[src/rtl/run_length_detector_pkg.sv]
// Shared encodings and state-index helpers for the run-length detector.
// Zk sits at index k and Ok at index RUN_LEN+k of the one-hot state vector.
package run_length_detector_pkg;

  typedef enum logic [1:0] {
    MODE_BOTH   = 2'b00,
    MODE_ZERO   = 2'b01,
    MODE_ONE    = 2'b10,
    MODE_EITHER = 2'b11
  } mode_e;

  localparam int unsigned IDLE_IDX = 0;

  function automatic int unsigned z_idx(input int unsigned k);
    return k;
  endfunction

  function automatic int unsigned o_idx(input int unsigned run_len, input int unsigned k);
    return run_len + k;
  endfunction

endpackage

[src/rtl/dff.sv]
// Single state flop with a synchronous load of its reset value.
module dff (
  input  logic Default,
  input  logic D,
  input  logic clk,
  input  logic reset,
  output logic Q
);

  always_ff @(posedge clk) begin
    if (reset) Q <= Default;
    else       Q <= D;
  end

endmodule

[src/rtl/run_length_detector.sv]
// One-hot Moore detector: z flags a run of RUN_LEN equal bits on w, filtered by mode,
// and match_cnt counts each new saturated run with saturation.
module run_length_detector
  import run_length_detector_pkg::*;
#(
  parameter int unsigned RUN_LEN = 2,
  parameter int unsigned CNT_W   = 8
) (
  input  logic                 clk,
  input  logic                 reset,
  input  logic                 en,
  input  logic                 w,
  input  logic [1:0]           mode,
  input  logic                 clear_cnt,
  output logic                 z,
  output logic                 z_val,
  output logic [2*RUN_LEN:0]   State,
  output logic [CNT_W-1:0]     match_cnt
);

  localparam int unsigned NS     = 2 * RUN_LEN + 1;
  localparam int unsigned ZR_IDX = z_idx(RUN_LEN);
  localparam int unsigned OR_IDX = o_idx(RUN_LEN, RUN_LEN);
  localparam int unsigned ZP_IDX = z_idx(RUN_LEN - 1);
  localparam int unsigned OP_IDX = o_idx(RUN_LEN, RUN_LEN - 1);

  if (RUN_LEN < 2 || RUN_LEN > 16) begin : g_bad_run_len
    $error("run_length_detector: RUN_LEN must be in 2..16");
  end
  if (CNT_W < 1 || CNT_W > 16) begin : g_bad_cnt_w
    $error("run_length_detector: CNT_W must be in 1..16");
  end

  logic [NS-1:0] q;
  logic [NS-1:0] state;
  logic [NS-1:0] nxt;
  logic          legal;
  logic          zero_ok;
  logic          one_ok;
  logic          evt;

  for (genvar i = 0; i < NS; i++) begin : g_state
    dff u_ff (
      .Default (i == 0 ? 1'b1 : 1'b0),
      .D       (nxt[i]),
      .clk     (clk),
      .reset   (reset),
      .Q       (q[i])
    );
  end

  assign state = q;
  assign State = state;
  assign legal = $onehot(state);

  always_comb begin
    nxt = '0;
    if (!legal) begin
      nxt[IDLE_IDX] = 1'b1;
    end else if (!en) begin
      nxt = state;
    end else if (!w) begin
      nxt[z_idx(1)] = state[IDLE_IDX] | (|state[NS-1:RUN_LEN+1]);
      for (int unsigned k = 2; k <= RUN_LEN; k++)
        nxt[z_idx(k)] = state[z_idx(k - 1)];
      // the longest zero run saturates in place
      nxt[ZR_IDX] = nxt[ZR_IDX] | state[ZR_IDX];
    end else begin
      nxt[o_idx(RUN_LEN, 1)] = state[IDLE_IDX] | (|state[RUN_LEN:1]);
      for (int unsigned k = 2; k <= RUN_LEN; k++)
        nxt[o_idx(RUN_LEN, k)] = state[o_idx(RUN_LEN, k - 1)];
      nxt[OR_IDX] = nxt[OR_IDX] | state[OR_IDX];
    end
  end

  assign zero_ok = (mode != MODE_ONE);
  assign one_ok  = (mode != MODE_ZERO);

  // only the step into the saturated state counts, not dwelling there
  assign evt = en & legal &
               ((~w & state[ZP_IDX] & zero_ok) | (w & state[OP_IDX] & one_ok));

  always_ff @(posedge clk) begin
    if (reset)
      match_cnt <= '0;
    else if (clear_cnt)
      match_cnt <= '0;
    else if (evt && match_cnt != '1)
      match_cnt <= match_cnt + CNT_W'(1);
  end

  assign z     = (state[ZR_IDX] & zero_ok) | (state[OR_IDX] & one_ok);
  assign z_val = state[OR_IDX];

endmodule

[config.mk]
export PLATFORM = asap7
export DESIGN_NAME = run_length_detector
export DESIGN_NICKNAME = d
export VERILOG_FILES = /design/src/rtl/run_length_detector_pkg.sv /design/src/rtl/dff.sv /design/src/rtl/run_length_detector.sv
export SDC_FILE = /design/constraint.sdc
export NUM_CORES = 1
export LEC_CHECK = 0
export BUFFER_PORTS_ARGS = -buffer_cell BUFx2_ASAP7_75t_R
export CAP_MARGIN = 20
export CORE_MARGIN = 1.2
export CORE_UTILIZATION = 27
export CORNER = TC
export DETAILED_ROUTE_END_ITERATION = 10
export PLACE_DENSITY_LB_ADDON = 0.25
export SYNTH_ARGS = -nofsm -noshare
export SYNTH_HDL_FRONTEND = slang
export SYNTH_HIERARCHICAL = 1
export SYNTH_MINIMUM_KEEP_SIZE = 0
export SYNTH_SLANG_ARGS = --single-unit
export TNS_END_PERCENT = 5
[constraint.sdc]
# times in ps, capacitances in fF
create_clock -name clk -period 435 [get_ports clk]
set_input_delay 21.75 -clock clk [delete_from_list [all_inputs] [get_ports clk]]
set_output_delay 21.75 -clock clk [all_outputs]
set_load 0.5 [all_outputs]
==> metrics list, run 1 <==
* Number of failing hold endpoints at the final stage: 0
* Unrepaired setup endpoints after global routing: false
* Run status: finished, final reports clean
* M3 Routed Length: roughly 150 µm
* Initial Utilization: 28.3%
* Vias in the first global route: approximately 1100
- The critical path goes through INVx1 > XOR2x1 > OA211x2 > OR3x1 > OA211x2 > AO21x2.
- Adder and majority gate portion of the synthesized area: 0%
* CTS H-tree lvls: 1
- Timing would allow up to 3250 MHz.
- Setup-violating endpoint count in the final report: 0
* Count of buffers added by post-CTS timing repair for setup: 0
* Site row count: 26
* Worst-case vdd ir drop: about 1.2 mV
* Cell Area, Synth: roughly 14 µm²
- Clock sink count: 13
* Number of max-cap violations: 0
* Critical path capture point type: flop
* Worst hold-check slack: between 7 and 8 ps
- After detailed routing, the number of vias per cell comes to approximately 5.6.
- The number of max-slew violations in the final report came to 0.
- Headroom to the max-slew limit came out at between 70% and 80%.
* Seq cells post-synth: 13
- Clock transition at the registers of the reported paths: 27 ps
- Net switching is about a third of the power.
- Clock latency at the later pin of the worst-skew pair: approximately 42 ps
- Final worst path period need: just over 300 ps
- Largest net degree at the start of global routing: 14
- Simple-Gate Fraction of Synth Area: between 30% and 40%
- DRC violation count after routing: 0
- Global route total overflow: 0
* Mean post-synth cell area: approximately 0.11 µm²
- Counting every instance in the synthesized netlist gives 124.
- Sequential fraction of the synthesis area: roughly a quarter
- Net switching power: 0.0275 mW
- Worst Clk Skew: 3.14 ps
- The routed layout has 1117 vias.
- Count of boundary I/O pins: 22
- Part of the total power dissipated in combinational logic: about 30%
- Input and output buffers added on the ports amount to 21.
- Number of nets in the layout: 155
- Number of buffers added by the clock tree synthesis step: 3
- Most frequent cell on the critical path: OA211x2_ASAP7_75t_R
* Sequential group share of total power: a little over two fifths
- Clock network fraction of design power: around 26%
* Antenna Cells: 0
- Area of the core region: roughly 50 µm²
* GRT Overall Usage: under 10%
- After clock tree synthesis, the repair step resized 0 gates.
* Yosys cell types: 26
- Wire length of the first global-routing pass: 457 µm
- Internal Pwr Total: approximately 0.058 mW
- First-pass iteration count of the detailed router: 3
- After detailed routing, the average wire length per cell comes to between 1 and 1.5 µm.
* Chip width: between 9 and 10 µm
- Maximum clock insertion buffer count: 2
- Length of routed M4 wiring: 26 µm
- On the worst path, the slowest cell contributes a delay of ~63 ps.
- Compound-cell area share of the yosys netlist: between 20% and 30%
* Die Outline Area: slightly above 90 µm²
- At the end of routability-driven placement, the weighted congestion stood at about 0.5.
- Placed wire-length estimate after detailed placement: approximately 230 µm
- The detailed router finished its first iteration with 12 violations.
* Slowest cell on the critical path: OR3x1_ASAP7_75t_R
* Required arrival time at the worst endpoint: between 400 and 500 ps
* Critical path class: reg -> reg
* Worst hold path type: in -> reg
- The die is between 9 and 10 µm tall.
- Final sum of negative setup slack: 0 ps
- CTS tree: built
* Final wirelength: slightly below 300 µm
* Crit path max fanout: 12
- By area, the combinational part of the netlist is dominated by simple AND/OR/NAND/NOR gates.
* Leakage power: 14.1 nW
* Layout Area Growth over Synthesis: 19.7%
- The synthesized netlist devotes ~1.2% of its cell area to XOR and XNOR gates.
* Total of warnings raised by yosys: 37
- STA classifies the critical path startpoint as a flop.
- Of the cells placed in the final design, the portion with a size suffix greater than 1 is between 30% and 40%.
- In this run the clock root is driven by a BUFx2_ASAP7_75t_R.
- At the pin with the least slew margin, the transition time is about 96 ps.
- For this design the ratio of total power to cell area is about 5000 nW/µm².
- M2 WL: 112 µm
- Worst endpoint data arrival time: around 350 ps
- Of the available clock period, the critical path in the final layout requires 70.8%.
* Number of nets with antenna violations after routing: 0
[cell usage in the layout (no fill, tap or decap), types with 2 or more instances in the layout]
cell type,Yosys,final
TIELOx1_ASAP7_75t_R,1,4
OR2x2_ASAP7_75t_R,3,3
OR5x1_ASAP7_75t_R,2,2
AND2x2_ASAP7_75t_R,5,5
AO31x2_ASAP7_75t_R,3,3
OA21x2_ASAP7_75t_R,3,3
AND3x1_ASAP7_75t_R,4,4
AND5x1_ASAP7_75t_R,3,3
AND2x4_ASAP7_75t_R,5,5
OR3x1_ASAP7_75t_R,6,6
AOI211x1_ASAP7_75t_R,2,2
NAND2x1_ASAP7_75t_R,2,2
OA211x2_ASAP7_75t_R,8,8
INVx1_ASAP7_75t_R,25,25
AO21x1_ASAP7_75t_R,8,8
NOR2x1_ASAP7_75t_R,8,8
AO21x2_ASAP7_75t_R,5,5
BUFx2_ASAP7_75t_R,2,26
OAI21x1_ASAP7_75t_R,3,3
OR4x1_ASAP7_75t_R,5,5
DFFHQNx1_ASAP7_75t_R,13,13
[per-layer routing]
metal  track usage [%]  part of all wire [%]
M2                7.50                    38
M3                8.45                    50
M4                2.39                   8.9
M5               0.703                   1.7
M6                   0                     0
M7                   0                     0
[registers in the layout (all words and copies together), names as in the netlist]
register,cells
g_state.u_ff/Q,5
match_cnt,8
[synthesized netlist by cell type (all sizes together)]
cell type | count | share of area (%)
AND2 | 10 | 8.2
BUF | 6 | 5.1
TIEHI | 1 | 0.31
OAI21 | 3 | 2.5
INV | 25 | 7.7
XOR2 | 1 | 1.2
AO31 | 3 | 4.9
DFFHQN | 13 | 27
AND3 | 4 | 2.5
AND5 | 3 | 2.5
NAND2 | 2 | 1.2
AO21 | 13 | 8.5
OA21 | 3 | 2.1
OR5 | 2 | 1.6
OR2 | 3 | 1.8
AOI211 | 2 | 2.5
OR3 | 6 | 3.7
OR4 | 5 | 3.6
OA211 | 8 | 6.5
TIELO | 1 | 0.31
NOR3 | 1 | 1.1
NOR2 | 8 | 4.9
AND4 | 1 | 0.72
[what timing repair did]
| action | in CTS | in global routing |
|---|---|---|
| hold endpoints to repair | 1 | 0 |
| setup endpoints to repair | 0 | 0 |
| hold buffers | 1 | 0 |
[critical path: cells and delay by family (launching register included)]
| kind | cells | cell delay (ps) |
|---|---|---|
| flip-flops | 1 | 53 |
| XOR/XNOR | 1 | 36 |
| AND/OR/NAND/NOR | 1 | 63 |
| buffers and inverters | 1 | 32 |
| AO/OA/AOI/OAI | 3 | 122 |
[metrics by stage]
stage | power, mW | instance area, µm² | setup WS [ps] | util (%) | std cells
finish | 0.0852 | 17.1 | 127 | 33.9 | 199
global route | 0.0885 | 17.1 | 117 | 33.9 | 199
CTS | 0.0861 | 17.1 | 127 | 33.9 | 199
detailed placement | 0.0649 | 16.7 | 129 | 33.1 | 194
global placement | 0.0647 | 16.7 | 134 | 33.1 | 194
floorplan | 0.0619 | 14.4 | 171 | - | 127
[area by class of cell]
cell class | instances | area (µm²)
Sequential cell | 13 | 3.79
Inverter | 25 | 1.09
Timing Repair Buffer | 22 | 1.60
Multi-Input combinational cell | 78 | 8.56
Fill cell | 266 | 33.3
Clock buffer | 4 | 0.292
Tap cell | 52 | 1.52
Tie cell | 5 | 0.219
[power by group through the flow]
stage                     registers, mW  logic (mW)  clock network (mW)
after global placement           0.0387      0.0260                   0
after floorplan                  0.0386      0.0233                   0
after detailed placement         0.0387      0.0263                   0
after global routing             0.0373      0.0278              0.0234
final                            0.0372      0.0263              0.0217
after CTS                        0.0372      0.0265              0.0224
[final timing paths]
path                              from                         to  slack (ps)  depth (start not counted)
max          g_state[2].u_ff/Q$_DFF_P_  g_state[2].u_ff/Q$_DFF_P_         127                          6
min reg2reg  match_cnt[7]$_SDFFE_PP0P_  match_cnt[7]$_SDFFE_PP0P_          63                          1
min                          clear_cnt  match_cnt[7]$_SDFFE_PP0P_           8                          3
max reg2reg  g_state[2].u_ff/Q$_DFF_P_  g_state[2].u_ff/Q$_DFF_P_         127                          6
[cells by family (layout without fill, tap and decap cells)]
family | count (synthesis) | after routing
other | 2 | 5
AO/OA/AOI/OAI | 32 | 32
AND/OR/NAND/NOR | 45 | 45
XOR/XNOR | 1 | 1
flip-flops | 13 | 13
buffers and inverters | 31 | 51
Note: power is estimated with default switching activity, not from simulation.
==> inputs of run 2 (changes only) <==
==> constraint.sdc (replaced) <==
# times in ps, capacitances in fF
create_clock -name clk -period 322 [get_ports clk]
set_input_delay 16.1 -clock clk [delete_from_list [all_inputs] [get_ports clk]]
set_output_delay 16.1 -clock clk [all_outputs]
set_load 0.5 [all_outputs]
==> run 2 against run 1 <==
  * Clock skew fell by 0.42 ps
  * Global-route usage rose by 0.12 points
  * Final area rose by 1.0%
  * Setup slack got worse by 110 ps
  * Utilization rose by 0.35 points
  * Fmax rose by 2.0%
  * Non-clock buffer count rose by 2
  * Cell count rose by 1.0%
  * Flip-flop and latch count did not move
  * First-iteration DRC count rose by 83%
  * Sequential share of layout area fell by 0.23 points
  * Hold slack got worse by 6.0 ps
  * Largest cell class unchanged
  * Largest power group unchanged
==> metrics list, run 2 (synthesis results as in run 1) <==
* Maximum clock insertion buffer count: 2 (unchanged)
- Kind of start point of the critical path: flop
* Final wirelength: 296 µm (+1.4%)
- The half-perimeter wire length after detailed placement came to 237 µm (+2.6%).
- The routability congestion estimate from global placement came to 0.502 (about the same).
- In this design, the largest share of critical-path delay is due to compound AO/OA/AOI/OAI gates.
- The final total negative setup slack was 0 ps (unchanged).
- Number of violations reported at the end of detailed-routing iteration 0: 22 (+10)
- Via-to-Cell Ratio: 5.63 (+0.33%)
- Worst hold path type: in -> reg
- The level count of the clock H-tree is 1 (unchanged).
* Largest net degree at the start of global routing: 14 (unchanged)
* Count of buffers added by post-CTS timing repair for setup: 0 (unchanged)
- Clock network fraction of design power: 25.5% (about the same)
- Actual slew at the worst max-slew pin: 94.9 ps (-0.980 ps)
- Sw Share: 32.3% (+0.087 points)
- The reg2reg setup slack is 20 ps (-107 ps).
- Cell Pwr Density: 6740 nW/µm² (+35%)
- Among all stages on the critical path, the largest delay is contributed by OR3x1_ASAP7_75t_R.
- Number of max-cap violations: 0 (unchanged)
- The register with the most flip-flops in the final layout is match_cnt.
- Biggest registers after layout: match_cnt: 8 flops, g_state.u_ff/Q: 5 flops
- The die outline area came to 93.5 µm² (unchanged).
- Count of boundary I/O pins: 22 (unchanged)
* Number of failing hold endpoints at the final stage: 0 (unchanged)
- The arrival time of the worst setup path was 345 ps (-6 ps).
- Total of cells resized after clock tree synthesis: 0 (unchanged)
- The clock-pin transition on the worst setup and hold timing paths is 26 ps (about the same).
- The area growth from synthesis to layout is 21.0%.
- The routed length on M3 was 150 µm (+2.0%).
- The site row count was 26 (unchanged).
- Final worst path period need: 302 ps (-6.01 ps)
* Area of the core region: 50.4 µm² (unchanged)
- Fin util: 34.2% (+0.35 points)
- CTS tree: built
* DRC violation count after routing: 0 (unchanged)
- The flip-flop count of the largest register after layout was 8 (unchanged).
- Unrepaired setup endpoints after global routing: false
* Critical path, cell by cell: INVx1 > XOR2x1 > OA211x2 > OR3x1 > OA211x2 > AO21x2
* Port bufs: 21 (unchanged)
* Number of buffers inserted for hold repair after clock tree synthesis: 1 (unchanged)
- In the layout the commonest cells are BUFx2_ASAP7_75t_R, INVx1_ASAP7_75t_R, DFFHQNx1_ASAP7_75t_R.
- M2 WL: 105 µm (-6.3%)
- The routed length on M4 came to 32 µm (+23%).
- The total number of vias came to 1132 (+1.3%).
- The total clock buffers created by CTS is 3 (unchanged).
- The number of cells in the finished layout apart from fillers came to 201 (+1.0%).
- Critical path class: reg -> reg
- The count of antenna-violating nets left after detailed routing came to 0 (unchanged).
- The CTS sink count was 13 (unchanged).
* Fraction of final layout cells with drive strength greater than 1: 40.3% (+0.81 points)
- The normalized max-slew margin is 70.3% (+0.31 points).
- The root buffer cell chosen for the clock tree is BUFx2_ASAP7_75t_R.
- Internal Pwr Total: 0.0786 mW (+36%)
- The setup violation total in the final timing report is 0 (unchanged).
- The final-stage net count was 157 (+1.3%).
* Run status: finished, final reports clean
- Most frequent cell on the critical path: OA211x2_ASAP7_75t_R
- Part of the total power dissipated in combinational logic: 31.3% (+0.5 points)
- Cell Count Post-Placement: 196 (+1.0%)
* Global route total overflow: 0 (unchanged)
* First-pass iteration count of the detailed router: 3 (unchanged)
* Leakage power: 14.3 nW (+1.7%)
* Sequential group share of total power: 43.2% (-0.5 points)
- The switching component of the power is 0.0376 mW (+37%).
- The maximum single-stage delay on the critical path came to 63 ps (about the same).
- Worst Clk Skew: 2.72 ps (-0.422 ps)
* Crit path buf inv count: 1 (unchanged)
* Final Max Slew Viols: 0 (unchanged)
* Critical path capture point type: flop
* Wire per inst: 1.47 µm (+0.36%)
* Crit path max fanout: 12 (unchanged)
- Vias in the first global route: 1092 (-0.18%)
* Initial Utilization: 28.3% (unchanged)
- Die height: 9.67 µm (unchanged)
- The largest vdd supply drop is 1.42 mV (+22%).
- Required arrival time at the worst endpoint: 365 ps (-113 ps)
* GRT Overall Usage: 4.08% (+0.12 points)
- Wire length of the first global-routing pass: 482 µm (+5.5%)
- Clock latency at the later pin of the worst-skew pair: 42 ps (about the same)
- Antenna Cells: 0 (unchanged)
* Most common cell after layout, fill and taps aside: BUFx2_ASAP7_75t_R
* Share of the cycle needed by the critical path after routing: 93.8% (+23 points)
- The die extent in x is 9.67 µm (unchanged).
* Achievable Freq: 3310 MHz (+2.0%)
[run 2: cell count changes in the layout (fill, tap and decap cells not counted), sizes merged]
cell | before | now
BUF | 26 | 28
[run 2: area by class of cell]
type	count	area [µm²]
inverter	25	1.09
tap	52	1.52
multi-input combinational	78	8.56
timing repair buffer	24	1.78
fill	257	33.2
tie	5	0.219
sequential	13	3.79
clock buffer	4	0.292
[run 2: worst register-to-register path: stages (launching register included)]
cell	delay [ps]
DFFHQNx1_ASAP7_75t_R	53
INVx1_ASAP7_75t_R	30
XOR2x1_ASAP7_75t_R	34
OA211x2_ASAP7_75t_R	38
OR3x1_ASAP7_75t_R	63
OA211x2_ASAP7_75t_R	59
AO21x2_ASAP7_75t_R	25
[run 2: worst paths after layout]
kind / from / to / cells after the start
worst max-delay path: g_state[1].u_ff/Q$_DFF_P_ / g_state[2].u_ff/Q$_DFF_P_ / 6
worst min-delay path: clear_cnt / match_cnt[7]$_SDFFE_PP0P_ / 3
worst min register to register: match_cnt[7]$_SDFFE_PP0P_ / match_cnt[7]$_SDFFE_PP0P_ / 1
worst max register to register: g_state[1].u_ff/Q$_DFF_P_ / g_state[2].u_ff/Q$_DFF_P_ / 6
[run 2: power groups by stage]
stage | Sequential (mW) | Combinational [mW] | Clock [mW]
6_report | 0.0503 | 0.0364 | 0.0296
5_1_grt | 0.0503 | 0.0383 | 0.0324
4_1_cts | 0.0503 | 0.0366 | 0.0303
3_5_place_dp | 0.0522 | 0.0363 | 0
3_3_place_gp | 0.0523 | 0.0361 | 0
2_1_floorplan | 0.0522 | 0.0314 | 0
[run 2: through the flow]
step | worst slack [ps] | hold slack, ps | area [µm²] | total power [mW]
6_report | 20.0 | 1.97 | 17.2 | 0.116
5_1_grt | 12.0 | 0.298 | 17.2 | 0.121
4_1_cts | 20.9 | 0.879 | 17.2 | 0.117
3_5_place_dp | 22.8 | 36.2 | 16.9 | 0.0885
3_3_place_gp | 27.3 | 36.3 | 16.9 | 0.0884
2_1_floorplan | 57.7 | 11.8 | 14.4 | 0.0836
[run 2: layer usage]
metal	part of all wire [%]	GRT usage [%]
M2	35	7.76
M3	51	8.63
M4	11	2.43
M5	2.4	0.844
M6	0	0
M7	0	0
==> inputs of run 3 (changes only) <==
--- a/config.mk
+++ b/config.mk
@@ -11,6 +11,7 @@
 export CORE_UTILIZATION = 27
 export CORNER = TC
 export DETAILED_ROUTE_END_ITERATION = 10
+export HOLD_SLACK_MARGIN = 5.0
 export PLACE_DENSITY_LB_ADDON = 0.25
 export SYNTH_ARGS = -nofsm -noshare
 export SYNTH_HDL_FRONTEND = slang
==> run 3 against run 2 <==
  * Sequential power about the same
  * Via count up 0.62%
  * Flip-flop and latch count unchanged
  * Fmax down 0.16%
  * Sequential share of layout area down 0.18 points
  * Non-clock buffer count up 2
  * First-iteration DRC count down 4.5%
  * Die area unchanged
==> metrics list, run 3 (synthesis results as in run 1) <==
- The data required time at the worst endpoint is 365 ps (about the same).
- The total clock buffers created by CTS came to 3 (unchanged).
* Final sum of negative setup slack: 0 ps (unchanged)
- The power density of the placed cells is 6700 nW/µm² (-0.59%).
* Chip width: 9.67 µm (unchanged)
- The upper clock frequency limit is 3310 MHz (-0.16%).
- Via-to-Cell Ratio: 5.61 (-0.37%)
* First-pass iteration count of the detailed router: 2 (-1)
* Worst-case vdd ir drop: 1.42 mV (+0.23%)
* Via count: 1139 (+0.62%)
- Largest Register: match_cnt
- Critical Path Max Stage Delay: 63 ps (about the same)
- The cell sitting at the root of the clock tree is a BUFx2_ASAP7_75t_R.
- The post-CTS resize count was 0 (unchanged).
- The actual slew at the worst max-slew pin was 95.6 ps (+0.639 ps).
- Worst Clk Skew: 2.66 ps (-0.0517 ps)
- Worst endpoint data arrival time: 346 ps (about the same)
- Number of flip-flops under the largest register name: 8 (unchanged)
* Wire length of the first global-routing pass: 486 µm (+0.83%)
* Maximum clock insertion buffer count: 2 (unchanged)
* Number of max-cap violations: 0 (unchanged)
- Fin util: 34.5% (+0.29 points)
- Compared with the post-synthesis result, the final layout area differs by 22.0%.
- The number of max-slew violations in the final report came to 0 (unchanged).
- Number of violations reported at the end of detailed-routing iteration 0: 21 (-4.5%)
- Port bufs: 21 (unchanged)
- The leakage power came to 14.5 nW (+1.4%).
* Count of boundary I/O pins: 22 (unchanged)
- The library cell used most frequently in the layout, excluding fill and tap cells, is BUFx2_ASAP7_75t_R.
- The critical path goes through INVx1 > XOR2x1 > OA211x2 > OR3x1 > OA211x2 > AO21x2.
- The sum of routed wire length over all layers was 298 µm (+0.68%).
- The clock-pin transition on the worst setup and hold timing paths was 27 ps (about the same).
- The worst setup path is captured at a flop.
- STA classifies the critical path startpoint as a flop.
- Crit path max fanout: 12 (unchanged)
- Global route total overflow: 0 (unchanged)
- Antenna Cells: 0 (unchanged)
- The routability congestion estimate from global placement was 0.502 (unchanged).
- Initial Utilization: 28.3% (unchanged)
- The pin count of the biggest net entering global routing came to 14 (unchanged).
- Clock sink count: 13 (unchanged)
* Run status: finished, final reports clean
- The site row count is 26 (unchanged).
- The fraction of layout instances using a drive strength above 1 is 41.1% (+0.79 points).
* GRT Overall Usage: 4.11% (+0.032 points)
- CTS H-tree lvls: 1 (unchanged)
* Count of buffers added by post-CTS timing repair for setup: 0 (unchanged)
* Area of the core region: 50.4 µm² (unchanged)
- DRC violation count after routing: 0 (unchanged)
- Number of nets in the layout: 159 (+1.3%)
- Unrepaired setup endpoints after global routing: false
- The normalized max-slew margin came to 70.1% (-0.20 points).
- By instance count, the cell type seen most on the critical path is OA211x2_ASAP7_75t_R.
* Placed wire-length estimate after detailed placement: 237 µm (unchanged)
* Number of failing hold endpoints at the final stage: 0 (unchanged)
- The critical path in this run is classified as reg -> reg.
* Die Outline Area: 93.5 µm² (unchanged)
- Clock latency at the later pin of the worst-skew pair: 43 ps (about the same)
- Die height: 9.67 µm (unchanged)
* Top library cells by usage in the layout, fill and taps aside: BUFx2_ASAP7_75t_R, INVx1_ASAP7_75t_R, DFFHQNx1_ASAP7_75t_R
- The clock period minus final worst setup slack is 302 ps (+0.470 ps).
- Share of the cycle needed by the critical path after routing: 93.9% (+0.15 points)
* Worst hold path type: in -> reg
- CTS tree: built
- The count of antenna-violating nets left after detailed routing was 0 (unchanged).
- The setup violation total in the final timing report is 0 (unchanged).
- The largest registers in the layout are match_cnt: 8 flops, g_state.u_ff/Q: 5 flops.
- Slowest cell on the critical path: OR3x1_ASAP7_75t_R
- The via count of the first global-routing pass was 1109 (+1.6%).
- Wire per inst: 1.47 µm (-0.32%)
* Worst R2R Setup Slack: 20 ps (about the same)
==> run 3: cell types whose count changed in the layout (fill, tap and decap cells not counted), sizes merged <==
| cell | delta |
|---|---|
| BUF | +2 |
==> run 3: metrics by stage <==
| step | std cells | setup WS (ps) | hold slack (ps) | cell area [µm²] | power [mW] |
|---|---|---|---|---|---|
| final | 203 | 19.5 | 16.8 | 17.4 | 0.117 |
| after global placement | 196 | 27.3 | 36.3 | 16.9 | 0.0884 |
| after CTS | 203 | 20.9 | 15.7 | 17.4 | 0.117 |
| after floorplan | 127 | 57.7 | 11.8 | 14.4 | 0.0836 |
| after global routing | 203 | 12.0 | 16.3 | 17.4 | 0.121 |
| after detailed placement | 196 | 22.8 | 36.2 | 16.9 | 0.0885 |
==> run 3: power by group <==
part	switching, mW	internal [mW]	leakage [nW]
Clock	0.0171	0.0126	0.273
Combinational	0.0201	0.0165	11.4
Sequential	0.000573	0.0497	2.89
Total	0.0377	0.0788	14.5
==> run 3: repair_timing <==
item / CTS / global route
hold endpoints to repair: 2 / 0
hold buffers: 3 / 0
endpoints found under the setup margin: 0 / 0
==> run 3: metal layers <==
| metal | vias up | GRT usage (%) | wire [µm] |
|---|---|---|---|
| M1 | 469 | - | - |
| M2 | 596 | 7.80 | 110 |
| M3 | 63 | 8.70 | 149 |
| M4 | 11 | 2.43 | 30 |
| M5 | 0 | 0.891 | 7 |
| M6 | 0 | 0 | 0 |
| M7 | - | 0 | 0 |
==> run 3: cell type report <==
type,instances,area (µm²)
Inverter,25,1.09
Clock buffer,4,0.292
Multi-Input combinational cell,78,8.56
Tap cell,52,1.52
Tie cell,5,0.219
Timing Repair Buffer,26,1.92
Sequential cell,13,3.79
Fill cell,259,33.0
==> run 3: worst max-delay path, delay by kind of cell (launching register included) <==
family,cells,cell delay [ps]
AO/OA/AOI/OAI,3,121
AND/OR/NAND/NOR,1,63
buffers and inverters,1,30
XOR/XNOR,1,33
flip-flops,1,53
==> run 3: path summary, 6_finish.rpt <==
check                            start                        end  depth (start not counted)
max reg2reg  g_state[1].u_ff/Q$_DFF_P_  g_state[2].u_ff/Q$_DFF_P_                          6
max          g_state[1].u_ff/Q$_DFF_P_  g_state[2].u_ff/Q$_DFF_P_                          6
min                          clear_cnt  match_cnt[2]$_SDFFE_PP0P_                          4
min reg2reg  match_cnt[7]$_SDFFE_PP0P_  match_cnt[7]$_SDFFE_PP0P_                          2
